File: src/rtl/alu_pkg.sv
// Shared definitions for the shared-ALU arbiter: opcode encodings, opcode width and
// the two-state arbiter encoding.
package alu_pkg;

    localparam int OP_W = 3;

    localparam logic [OP_W-1:0] OP_ADD = 3'd0;
    localparam logic [OP_W-1:0] OP_SUB = 3'd1;
    localparam logic [OP_W-1:0] OP_AND = 3'd2;
    localparam logic [OP_W-1:0] OP_OR  = 3'd3;
    localparam logic [OP_W-1:0] OP_XOR = 3'd4;

    typedef enum logic {
        ST_IDLE  = 1'b0,
        ST_GRANT = 1'b1
    } arb_state_e;

endpackage

File: src/rtl/alu.sv
// Combinational WIDTH-bit ALU; results wrap modulo 2^WIDTH and undefined opcodes give zero.
module alu
    import alu_pkg::*;
#(
    parameter int WIDTH = 7
) (
    input  logic [WIDTH-1:0] a_i,
    input  logic [WIDTH-1:0] b_i,
    input  logic [OP_W-1:0]  op_i,
    output logic [WIDTH-1:0] y_o,
    output logic             z_o
);

    // Operation select
    always_comb begin
        y_o = '0;
        case (op_i)
            OP_ADD:  y_o = a_i + b_i;
            OP_SUB:  y_o = a_i - b_i;
            OP_AND:  y_o = a_i & b_i;
            OP_OR:   y_o = a_i | b_i;
            OP_XOR:  y_o = a_i ^ b_i;
            default: y_o = '0;
        endcase
    end

    assign z_o = (y_o == '0);

endmodule

File: src/rtl/alu_share_arb_rr_pick.sv
// Combinational round-robin winner: first asserted request at or after ptr_i, wrapping.
module rr_pick #(
    parameter int NREQ = 2
) (
    input  logic [NREQ-1:0] req_i,
    input  logic [1:0]      ptr_i,
    output logic            valid_o,
    output logic [1:0]      win_o
);

    // Scan distances from the pointer so the nearest requester wins
    always_comb begin
        valid_o = 1'b0;
        win_o   = 2'd0;
        for (int k = 0; k < NREQ; k++) begin
            for (int j = 0; j < NREQ; j++) begin
                if (!valid_o && req_i[j] && (j == (int'(ptr_i) + k) % NREQ)) begin
                    valid_o = 1'b1;
                    win_o   = 2'(j);
                end
            end
        end
    end

endmodule

File: src/rtl/alu_share_arb.sv
// Round-robin sequencer sharing one ALU between NREQ requesters.
// Optional ALU_ARB_STATS_EN adds per-requester saturating grant counters (gnt_count).
module alu_share_arb
    import alu_pkg::*;
#(
    parameter int WIDTH = 7,
    parameter int NREQ  = 2
) (
    input  logic                   clk,
    input  logic                   rst,
    input  logic [NREQ-1:0]        req,
    input  logic [NREQ*WIDTH-1:0]  a_in,
    input  logic [NREQ*WIDTH-1:0]  b_in,
    input  logic [NREQ*OP_W-1:0]   op_in,
    output logic [NREQ-1:0]        gnt,
    output logic                   rsp_valid,
    output logic [1:0]             rsp_id,
    output logic [WIDTH-1:0]       rsp_y,
    output logic                   rsp_z
`ifdef ALU_ARB_STATS_EN
    ,
    output logic [NREQ*16-1:0]     gnt_count
`endif
);

    arb_state_e       state_q, state_d;
    logic [1:0]       ptr_q, ptr_d;
    logic [1:0]       win_q, win_d;
    logic [WIDTH-1:0] a_q, a_d, b_q, b_d;
    logic [OP_W-1:0]  op_q, op_d;
    logic [NREQ-1:0]  gnt_q, gnt_d;
    logic             rsp_valid_q, rsp_valid_d;
    logic [1:0]       rsp_id_q, rsp_id_d;
    logic [WIDTH-1:0] rsp_y_q, rsp_y_d;
    logic             rsp_z_q, rsp_z_d;

    logic             pick_valid;
    logic [1:0]       pick_win;
    logic [WIDTH-1:0] alu_y;
    logic             alu_z;

    rr_pick #(.NREQ(NREQ)) u_rr_pick (
        .req_i   (req),
        .ptr_i   (ptr_q),
        .valid_o (pick_valid),
        .win_o   (pick_win)
    );

    alu #(.WIDTH(WIDTH)) u_alu (
        .a_i  (a_q),
        .b_i  (b_q),
        .op_i (op_q),
        .y_o  (alu_y),
        .z_o  (alu_z)
    );

    // Next-state: IDLE latches the winner's operation, GRANT publishes the ALU result
    always_comb begin
        state_d     = state_q;
        ptr_d       = ptr_q;
        win_d       = win_q;
        a_d         = a_q;
        b_d         = b_q;
        op_d        = op_q;
        gnt_d       = '0;
        rsp_valid_d = 1'b0;
        rsp_id_d    = rsp_id_q;
        rsp_y_d     = rsp_y_q;
        rsp_z_d     = rsp_z_q;
        case (state_q)
            ST_IDLE: begin
                if (pick_valid) begin
                    win_d   = pick_win;
                    a_d     = a_in[int'(pick_win)*WIDTH +: WIDTH];
                    b_d     = b_in[int'(pick_win)*WIDTH +: WIDTH];
                    op_d    = op_in[int'(pick_win)*OP_W +: OP_W];
                    gnt_d   = {{(NREQ-1){1'b0}}, 1'b1} << pick_win;
                    ptr_d   = (pick_win == 2'(NREQ-1)) ? 2'd0 : pick_win + 2'd1;
                    state_d = ST_GRANT;
                end else begin
                    state_d = ST_IDLE;
                end
            end
            ST_GRANT: begin
                rsp_y_d     = alu_y;
                rsp_z_d     = alu_z;
                rsp_id_d    = win_q;
                rsp_valid_d = 1'b1;
                state_d     = ST_IDLE;
            end
            default: state_d = ST_IDLE;
        endcase
    end

    // State and output registers; reset drops any in-flight operation
    always_ff @(posedge clk or posedge rst) begin
        if (rst) begin
            state_q     <= ST_IDLE;
            ptr_q       <= 2'd0;
            win_q       <= 2'd0;
            a_q         <= '0;
            b_q         <= '0;
            op_q        <= '0;
            gnt_q       <= '0;
            rsp_valid_q <= 1'b0;
            rsp_id_q    <= 2'd0;
            rsp_y_q     <= '0;
            rsp_z_q     <= 1'b0;
        end else begin
            state_q     <= state_d;
            ptr_q       <= ptr_d;
            win_q       <= win_d;
            a_q         <= a_d;
            b_q         <= b_d;
            op_q        <= op_d;
            gnt_q       <= gnt_d;
            rsp_valid_q <= rsp_valid_d;
            rsp_id_q    <= rsp_id_d;
            rsp_y_q     <= rsp_y_d;
            rsp_z_q     <= rsp_z_d;
        end
    end

    assign gnt       = gnt_q;
    assign rsp_valid = rsp_valid_q;
    assign rsp_id    = rsp_id_q;
    assign rsp_y     = rsp_y_q;
    assign rsp_z     = rsp_z_q;

`ifdef ALU_ARB_STATS_EN
    logic [NREQ-1:0][15:0] cnt_q;

    // Grant counters saturate so a long run never wraps to a misleadingly small count
    always_ff @(posedge clk or posedge rst) begin
        if (rst) begin
            cnt_q <= '0;
        end else begin
            for (int i = 0; i < NREQ; i++) begin
                if (gnt_q[i] && (cnt_q[i] != 16'hFFFF)) begin
                    cnt_q[i] <= cnt_q[i] + 16'd1;
                end
            end
        end
    end

    assign gnt_count = cnt_q;
`endif

endmodule

File: config.mk
export PLATFORM = asap7
export DESIGN_NAME = alu_share_arb
export DESIGN_NICKNAME = d
export VERILOG_FILES = /design/src/rtl/alu_pkg.sv /design/src/rtl/alu.sv /design/src/rtl/alu_share_arb_rr_pick.sv /design/src/rtl/alu_share_arb.sv
export SDC_FILE = /design/constraint.sdc
export NUM_CORES = 1
export LEC_CHECK = 0
export BUFFER_PORTS_ARGS = -buffer_cell BUFx2_ASAP7_75t_R
export CELL_PAD_IN_SITES_DETAIL_PLACEMENT = 1
export CELL_PAD_IN_SITES_GLOBAL_PLACEMENT = 1
export CORE_MARGIN = 0.75
export CORE_UTILIZATION = 30
export CORNER = TC
export DETAILED_ROUTE_END_ITERATION = 8
export PLACE_DENSITY = 0.69
export SLEW_MARGIN = 10
export SYNTH_ARGS = -nofsm -noshare
export SYNTH_HDL_FRONTEND = slang
export SYNTH_SLANG_ARGS = --single-unit
File: constraint.sdc
# times in ps, capacitances in fF
create_clock -name clk -period 440 [get_ports clk]
set_input_delay 44 -clock clk [delete_from_list [all_inputs] [get_ports clk]]
set_output_delay 44 -clock clk [all_outputs]
set_load 5 [all_outputs]
==> results of run 1 <==
## flip-flops by register name, indices dropped and copies added (netlist names)
register   flops
rsp_valid      1
ptr_q          1
state_q        1
gnt            2
rsp_id         1
b_q            7
op_q           3
a_q            7
win_q          1
rsp_z          1
rsp_y          7
## per-stage QoR
step           power [mW]  std cells  area, um^2  setup slack (ps)  hold WS (ps)
4_1_cts             0.450        410        41.7              34.8          11.9
5_1_grt             0.467        410        41.7              24.6          10.8
2_1_floorplan       0.355        286        35.9              37.5          55.1
6_report            0.446        410        41.7              35.3          12.7
3_3_place_gp        0.387        402        40.9              41.1          57.5
3_5_place_dp        0.389        402        40.9              35.3          57.7
## power by group through the flow
stage / registers (mW) / logic [mW] / clock network [mW]
5_1_grt: 0.136 / 0.265 / 0.0655
2_1_floorplan: 0.123 / 0.232 / 0
4_1_cts: 0.134 / 0.253 / 0.0628
3_3_place_gp: 0.136 / 0.251 / 0
6_report: 0.133 / 0.251 / 0.0613
3_5_place_dp: 0.136 / 0.253 / 0
## worst register-to-register path: cells and delay by family, from the launching register on
kind	cells	stage delay (ps)
AO/OA/AOI/OAI	6	149
AND/OR/NAND/NOR	3	101
flip-flops	1	89
adder cells (fa/ha/maj)	1	28
buffers and inverters	1	23
## layer usage
| layer | global-route usage | up-vias |
|---|---|---|
| M5 | 0.0183 | 0 |
| M6 | 0 | 0 |
| M2 | 0.133 | 1365 |
| M7 | 0 | - |
| M3 | 0.117 | 113 |
| M1 | - | 982 |
| M4 | 0.0198 | 23 |
## cells in the mapped netlist (3+ instances only)
cell type	count	area, um^2
AOI21x1	18	2.10
OR2x2	3	0.262
OR3x1	5	0.437
OA21x2	14	1.43
XOR2x2	4	0.642
AND2x2	9	0.787
AO222x2	6	1.05
NAND2x1	20	1.75
OA211x2	13	1.52
AO21x1	8	0.700
OA22x2	5	0.729
BUFx2	16	1.17
XNOR2x1	3	0.525
MAJx2	6	0.787
DFFASRHQNx1	32	12.1
INVx1	43	1.88
AO32x1	4	0.467
AND3x1	6	0.525
XNOR2x2	10	1.60
## logic make-up after synthesis
| group | after synthesis |
|---|---|
| AO/OA/AOI/OAI | 79 |
| buffers and inverters | 63 |
| AND/OR/NAND/NOR | 55 |
| flip-flops | 32 |
| XOR/XNOR | 17 |
| adder cells (fa/ha/maj) | 7 |
| other | 2 |
## area by class of cell
cell class | count | area (um^2)
fillers | 691 | 70.9
multi-input cells | 158 | 18.8
flip-flops and latches | 32 | 12.1
repair buffers | 58 | 4.36
well taps | 78 | 2.27
inverters | 43 | 1.88
tie cells | 33 | 1.44
clock buffers | 7 | 0.758
clock inverters | 1 | 0.0875
## path summary, 6_finish.rpt
kind                                  end  slack [ps]  depth (start not counted)
worst max-delay path                rsp_z          35                         11
worst max register to register      rsp_z          35                         11
max in group asynchronous          b_q[1]         389                          3
worst min register to register   rsp_y[0]          56                          1
min in group asynchronous       rsp_valid          19                          3
worst min-delay path               a_q[3]          13                          2
==> results.md, run 1 <==
- Delay of the slowest critical-path stage: 89 ps
- Maximum VDD drop: 3.69 mV
- Clk sinks: 32
- Routed WL per cell: 1.65 um
- Switching Share: 0.403
- Worst setup EP type: flop
- Compound-Gate Fraction of Synth Area: 0.284
- Die width: approximately 12 um
- Die Ht: 12.2 um
- Top_reg_cell synth: DFFASRHQNx1
- PortBufs: 49
- Ys Warns: 1
- Final Wtd Congestion: around 0.59
- Row cnt: 39
- Min-Delay Path Class: in -> reg
- Clk network pwr share: 0.137
- Worst r2r src: op_q[1]
- Tightest Pin Transition: about 190 ps
- Share of cells above drive strength 1: 0.437
- CTS Root Cell: BUFx4
- Most frequent cells in the layout: BUFx2 (50), INVx1 (43), DFFASRHQNx1 (32), TIEHIx1 (32), NAND2x1 (20)
- Synth Register Bits: 32
- Sequential Power Share: 0.299
- Main combinational cell family by area after synthesis: compound AO/OA/AOI/OAI gates
- Synth async-reset ratio: 1.00
- Max_cap viols: 0
- Initial Util: 0.306
- Combinational share of power: 0.563
- Fin util: 0.371
- Worst Hold Launch: a_in[10]
- Post-CTS setup buffers: 0
- # IOs: 51
- Post-cts sizing count: 0
- Nets: 370
- Leakage: roughly 27 nW
- Status: completed
- Net Sw Power: 180 uW
- Crit path required time: 478 ps
- Routed WL: 676 um
- Setup violations, final: 0
- Simple-Gate Fraction of Synth Area: 0.152
- Maximum number of pins on one net before global-route repair: 33
- CP arrival: 443 ps
- Wl on M2: between 200 and 300 um
- Yosys cell types: 43
- Final period util: 0.920
- H-tree depth: 2
- Synthesized area: 34.5 um^2
- Fin. max-slew vios: 0
- F_max: 2.47 GHz
- Worst Setup SP: op_q[1]
- Remaining antenna violation count: 0
- CTS hold repair buffers: 0
- Crit path cell chain: AND2x4, AO21x1, AND3x1, FAx1, INVx1, AO31x2, AND4x1, OA21x2, OA21x2, OA31x2, AO32x1
- Type of origin of the critical path: flop
- Avg Synthesized Cell Area: 0.135 um^2
- Detailed Route Iter0 Violations: 47
- N_diodes: 0
- Die area: 149 um^2
- Remaining Overflow, GRT: 0
- Setup Skew: 3.10 ps
- Worst path top cell family by delay: compound AO/OA/AOI/OAI gates
- Global-route wire length before repair: 1150 um
- Pre-antenna DRT Iters: 2
- Slew margin rel.: 0.408
- Vias/cell: 6.06
- CP most frequent cell: OA21x2
- Total core area: between 100 and 150 um^2
- Gate Count Post-Synth: about 260
- WL M4: 47 um
- Area growth syn-to-layout: 21.0%
- CTS tree: done
- Remaining DRCs: 0
- PwrDens: 10700 nW/um^2
- Buf+Inv Stages, Crit Path: 1
- GRT Total Usage: 0.0589
- Commonest non-fill, non-tap cell in the layout: BUFx2
- Cell Int Power: roughly 270 uW
- Top routing layer used: M5
- Clock Tree Buf Depth: 2
- Clk Latency, worst-skew pair: 55 ps
- Post-synthesis xor/xnor area fraction: 0.0803
- Post-synthesis adder-cell area fraction: 0.0287
- CTS clk-pin slew, worst paths: ~21 ps
- DR WL M3: ~320 um
- HPWL Detailed: 560 um
- Post-layout min period: 405 ps
- Worst-path fanout max: 6
- DR vias: around 2500
- Critical Path Slowest Stage Cell: DFFASRHQNx1
- Final Hold Viols: 0
- Setup TNS: 0 ps
- Total CTS buffers: 5
- Vias in the first global route: around 2500
- RSZ-0062 raised after global routing: false
- Setup CP Type: reg -> reg
- Seq/Total Area, Yosys: 0.352
No activity file was read; power rests on OpenSTA's default activity.
==> inputs of run 2 (changes only) <==
- CELL_PAD_IN_SITES_DETAIL_PLACEMENT: 1 -> default
- CELL_PAD_IN_SITES_GLOBAL_PLACEMENT: 1 -> default
- PLACE_DENSITY: 0.69 -> 0.59
==> run 2 against run 1 <==
Sequential share of layout area about the same. Critical path depth unchanged. Clock skew up 0.080 ps. Worst hold slack better by 1.6 ps. Setup slack worse by 2.1 ps. Core utilization about the same. Flip-flop and latch count unchanged. Count of clock-buffer cells in the layout unchanged. Total power down 0.47%. First-iteration DRC count up 15%. Critical path type unchanged. Largest power group unchanged.
==> results.md, run 2 (synthesis results as in run 1) <==
- CTS clk-pin slew, worst paths: 20 ps (about the same)
- Initial Util: 0.306 (unchanged)
- Crit path required time: 476 ps (-3 ps)
- Post-layout min period: 407 ps (+2.12 ps)
- HPWL Detailed: 519 um (-7.3%)
- Setup violations, final: 0 (unchanged)
- Worst setup EP type: flop
- Leakage: 26.7 nW (+0.26%)
- PwrDens: 10600 nW/um^2 (-0.54%)
- Row cnt: 39 (unchanged)
- DR vias: 2425 (-2.3%)
- Final Hold Viols: 0 (unchanged)
- Filler cell count: 563 (-19%)
- Worst Hold Launch: a_in[10]
- CTS hold repair buffers: 0 (unchanged)
- Multi-input gate area: 18.8 um^2 (unchanged)
- Setup Skew: 3.18 ps (+0.0795 ps)
- Worst path top cell family by delay: compound AO/OA/AOI/OAI gates
- Remaining Overflow, GRT: 0 (unchanged)
- Total CTS buffers: 5 (unchanged)
- Post-CTS setup buffers: 0 (unchanged)
- Share of cells above drive strength 1: 0.437 (unchanged)
- Detailed Route Iter0 Violations: 54 (+15%)
- Fin. max-slew vios: 0 (unchanged)
- Setup TNS: 0 ps (unchanged)
- Area growth syn-to-layout: 21.0% (about the same)
- Setup CP Type: reg -> reg
- GRT Total Usage: 0.0547 (-0.00420)
- Status: completed
- Post-Layout Cell Count: 410 (unchanged)
- Worst-path fanout max: 6 (unchanged)
- Commonest non-fill, non-tap cell in the layout: BUFx2
- Clock Tree Buf Depth: 2 (unchanged)
- Vias in the first global route: 2368 (-7.0%)
- H-tree depth: 2 (unchanged)
- F_max: 2.46 GHz (-0.52%)
- PortBufs: 49 (unchanged)
- Clk Latency, worst-skew pair: 54 ps (about the same)
- Global-route wire length before repair: 1070 um (-7.0%)
- Dpl cells: 403 (+0.25%)
- CP most frequent cell: OA21x2
- Final period util: 0.925 (+0.00483)
- Vias/cell: 5.91 (-2.3%)
- Tightest Pin Transition: 192 ps (+2.47 ps)
- Total core area: 113 um^2 (unchanged)
- Fin util: 0.371 (about the same)
- Die Ht: 12.2 um (unchanged)
- Storage element area: 12.1 um^2 (unchanged)
- Remaining antenna violation count: 0 (unchanged)
- Nets: 371 (+0.27%)
- # IOs: 51 (unchanged)
- Final Wtd Congestion: 0.574 (-2.2%)
- Routed WL: 631 um (-6.7%)
- Max_cap viols: 0 (unchanged)
- Post-cts sizing count: 0 (unchanged)
- Buf+Inv Stages, Crit Path: 1 (unchanged)
- Remaining DRCs: 0 (unchanged)
- Pre-antenna DRT Iters: 3 (+1)
- CTS Root Cell: BUFx4
- Die width: 12.2 um (unchanged)
- CTS tree: done
- Worst Setup SP: op_q[1]
- Clk sinks: 32 (unchanged)
- Die area: 149 um^2 (unchanged)
- Delay of the slowest critical-path stage: 89 ps (about the same)
- CP arrival: 443 ps (about the same)
- RSZ-0062 raised after global routing: false
- Crit path cell chain: AND2x4, AO21x1, AND3x1, FAx1, INVx1, AO31x2, AND4x1, OA21x2, OA21x2, OA31x2, AO32x1
- Maximum number of pins on one net before global-route repair: 33 (unchanged)
- N_diodes: 0 (unchanged)
- Min-Delay Path Class: in -> reg
- Type of origin of the critical path: flop
- Slew margin rel.: 0.400 (-0.00772)
- Critical Path Slowest Stage Cell: DFFASRHQNx1
- Worst r2r src: op_q[1]
- Routed WL per cell: 1.54 um (-6.7%)
- Maximum VDD drop: 4.86 mV (+32%)
- Most frequent cells in the layout: BUFx2 (50), INVx1 (43), DFFASRHQNx1 (32), TIEHIx1 (32), NAND2x1 (20)
-- run 2: changes by cell type in the layout (fill, tap and decap cells not counted) --
cell    previous run  this run
BUFx10             0         1
BUFx3              9        10
BUFx8              1         0
INVx4              1         0
-- run 2: metrics by stage --
step	instance area [um^2]	power, mW	hold slack [ps]	worst slack (ps)
global placement	41.0	0.387	57.3	41.8
global route	41.8	0.463	11.6	20.0
CTS	41.8	0.447	13.1	34.5
floorplan	35.9	0.355	55.1	37.5
finish	41.8	0.444	14.3	33.2
detailed placement	41.0	0.388	57.8	37.5
-- run 2: path summary, 6_finish.rpt --
path | to | slack (ps) | cells after the start
max in group asynchronous | b_q[3] | 387 | 3
setup / recovery | rsp_z | 33 | 11
min in group asynchronous | rsp_y[0] | 22 | 3
hold reg to reg | rsp_y[0] | 57 | 1
hold / removal | a_q[3] | 14 | 2
setup reg to reg | rsp_z | 33 | 11
-- run 2: worst register-to-register path: cells and delay by family (launching register included) --
kind / cells / stage delay, ps
AOI/OAI and AO/OA: 6 / 149
adders and majority gates: 1 / 28
buffers and inverters: 1 / 23
DFF: 1 / 89
and+or+nand+nor: 3 / 100
-- run 2: layout make-up --
cell class	instances	share of cell area
clock buffers	7	0.0189
inverters	43	0.0450
multi-input cells	158	0.450
flip-flops and latches	32	0.291
well taps	78	0.0545
tie cells	33	0.0346
repair buffers	59	0.106
-- run 2: report_power, final --
part	total [mW]	switching, mW	internal (mW)
registers	0.134	0.0271	0.107
logic	0.251	0.122	0.128
clock network	0.0594	0.0272	0.0322
-- run 2: metal layers --
| layer | vias up | track usage | wire length (um) |
|---|---|---|---|
| M7 | - | 0 | 0 |
| M6 | 0 | 0 | 0 |
| M5 | 0 | 0.0155 | 16 |
| M4 | 24 | 0.0168 | 47 |
| M3 | 108 | 0.104 | 298 |
| M2 | 1311 | 0.131 | 269 |
| M1 | 982 | - | - |
==> inputs of run 3 (changes only) <==
- HOLD_SLACK_MARGIN: default -> 5.0
- REMOVE_ABC_BUFFERS: default -> 1
==> run 3 against run 2 <==
Final area shrank 0.10%. Worst hold slack lost 0.60 ps. Sequential share of layout area hardly changed. Combinational power is essentially flat. Non-clock buffer count down 1.
==> results.md, run 3 (synthesis results as in run 1) <==
- DR vias: 2467 (+1.7%)
- Worst r2r src: op_q[1]
- Share of cells above drive strength 1: 0.437 (unchanged)
- Tightest Pin Transition: 196 ps (+3.84 ps)
- Maximum number of pins on one net before global-route repair: 33 (unchanged)
- Pre-CTS setup slack: 35.5 ps (-2.00 ps)
- Setup TNS: 0 ps (unchanged)
- Leakage: 26.6 nW (-0.39%)
- CTS hold repair buffers: 0 (unchanged)
- HPWL Detailed: 524 um (+1.0%)
- Remaining DRCs: 0 (unchanged)
- Remaining Overflow, GRT: 0 (unchanged)
- Worst-path fanout max: 6 (unchanged)
- Fin. max-slew vios: 0 (unchanged)
- Die Ht: 12.2 um (unchanged)
- Final Worst Setup Slack: 34.6 ps (+1.44 ps)
- RSZ-0062 raised after global routing: false
- Final Hold Viols: 0 (unchanged)
- Setup violations, final: 0 (unchanged)
- Initial Util: 0.306 (unchanged)
- CP arrival: 443 ps (about the same)
- GRT Total Usage: 0.0568 (+0.00211)
- Detailed Route Iter0 Violations: 65 (+20%)
- Routed WL per cell: 1.63 um (+5.7%)
- Total CTS buffers: 5 (unchanged)
- Die area: 149 um^2 (unchanged)
- Nets: 370 (-0.27%)
- Crit path required time: 478 ps (+2 ps)
- FF-to-FF path depth: 11 (unchanged)
- Maximum VDD drop: 3.00 mV (-38%)
- Type of origin of the critical path: flop
- Vias in the first global route: 2449 (+3.4%)
- N_diodes: 0 (unchanged)
- CTS tree: done
- WHS Path Cells: 2 (unchanged)
- Total core area: 113 um^2 (unchanged)
- Post-cts sizing count: 0 (unchanged)
- Reg2reg end: rsp_z
- Clk sinks: 32 (unchanged)
- Most frequent cells in the layout: BUFx2 (51), INVx1 (43), DFFASRHQNx1 (32), TIEHIx1 (32), NAND2x1 (20)
- Vias/cell: 6.02 (+1.7%)
- Pre-antenna DRT Iters: 4 (+1)
- Routed WL: 667 um (+5.7%)
- Worst Hold Launch: a_in[11]
- Setup CP Type: reg -> reg
- CTS Root Cell: BUFx4
- Clock Tree Buf Depth: 2 (unchanged)
- Die width: 12.2 um (unchanged)
- PwrDens: 10700 nW/um^2 (+0.61%)
- Worst Hold End: a_q[4]
- Clk Latency, worst-skew pair: 55 ps (about the same)
- Setup Skew: 2.97 ps (-0.216 ps)
- PortBufs: 49 (unchanged)
- Worst setup EP type: flop
- Min-Delay Path Class: in -> reg
- # IOs: 51 (unchanged)
- Global-route wire length before repair: 1110 um (+3.4%)
- Final Wtd Congestion: 0.584 (+1.7%)
- CTS clk-pin slew, worst paths: 21 ps (about the same)
- Final period util: 0.921 (-0.00327)
- Slew margin rel.: 0.388 (-0.0120)
- Post-CTS setup buffers: 0 (unchanged)
- R2r setup slk: 35 ps (about the same)
- Max_cap viols: 0 (unchanged)
- Row cnt: 39 (unchanged)
- H-tree depth: 2 (unchanged)
- Commonest non-fill, non-tap cell in the layout: BUFx2
- Post-layout min period: 405 ps (-1.44 ps)
- Area growth syn-to-layout: 20.9%
- Status: completed
- Remaining antenna violation count: 0 (unchanged)
- F_max: 2.47 GHz (+0.36%)
## run 3: metrics by stage
step	instances	utilization	total power, mW	hold WS, ps	cell area (um^2)
finish	410	0.371	0.446	13.7	41.7
global route	410	0.371	0.465	11.9	41.7
CTS	410	0.371	0.449	13.5	41.7
detailed placement	402	0.363	0.388	57.6	40.9
global placement	402	0.363	0.386	57.8	40.9
floorplan	266	-	0.343	55.1	34.2
## run 3: worst max-delay path, stage by stage (launching register included)
cell and delay [ps]:
DFFASRHQNx1 88, AND2x4 33, AO21x1 21, AND3x1 32, FAx1 28, INVx1 23, AO31x2 26, AND4x1 34
OA21x2 28, OA21x2 22, OA31x2 28, AO32x1 24
## run 3: worst max path at each step
stage	start	endpoint	slack, ps	cells after the start
2_1_floorplan	op_q[0]	rsp_z	11	11
3_3_place_gp	op_q[1]	rsp_z	41	11
3_5_place_dp	op_q[1]	rsp_z	36	11
4_1_cts	op_q[1]	rsp_z	34	11
5_1_grt	op_q[1]	rsp_z	19	11
6_report	op_q[1]	rsp_z	35	11
## run 3: layer usage
metal  global-route usage  up-vias  wire (um)
M7                      0        -          0
M6                      0        0          0
M5                 0.0158        0         22
M4                 0.0187       32         47
M3                  0.113      122        318
M2                  0.130     1331        279
M1                      -      982          -
## run 3: power by group
part / total [mW] / internal [mW] / switching (mW)
sequential: 0.133 / 0.107 / 0.0265
clock: 0.0615 / 0.0325 / 0.0290
combinational: 0.251 / 0.128 / 0.123
## run 3: layout make-up
cell class,instances,area [um^2]
tap,78,2.27
sequential,32,12.1
clock buffer,8,0.831
fill,577,70.9
inverter,43,1.88
tie,33,1.44
multi-input combinational,158,18.8
timing repair buffer,58,4.36
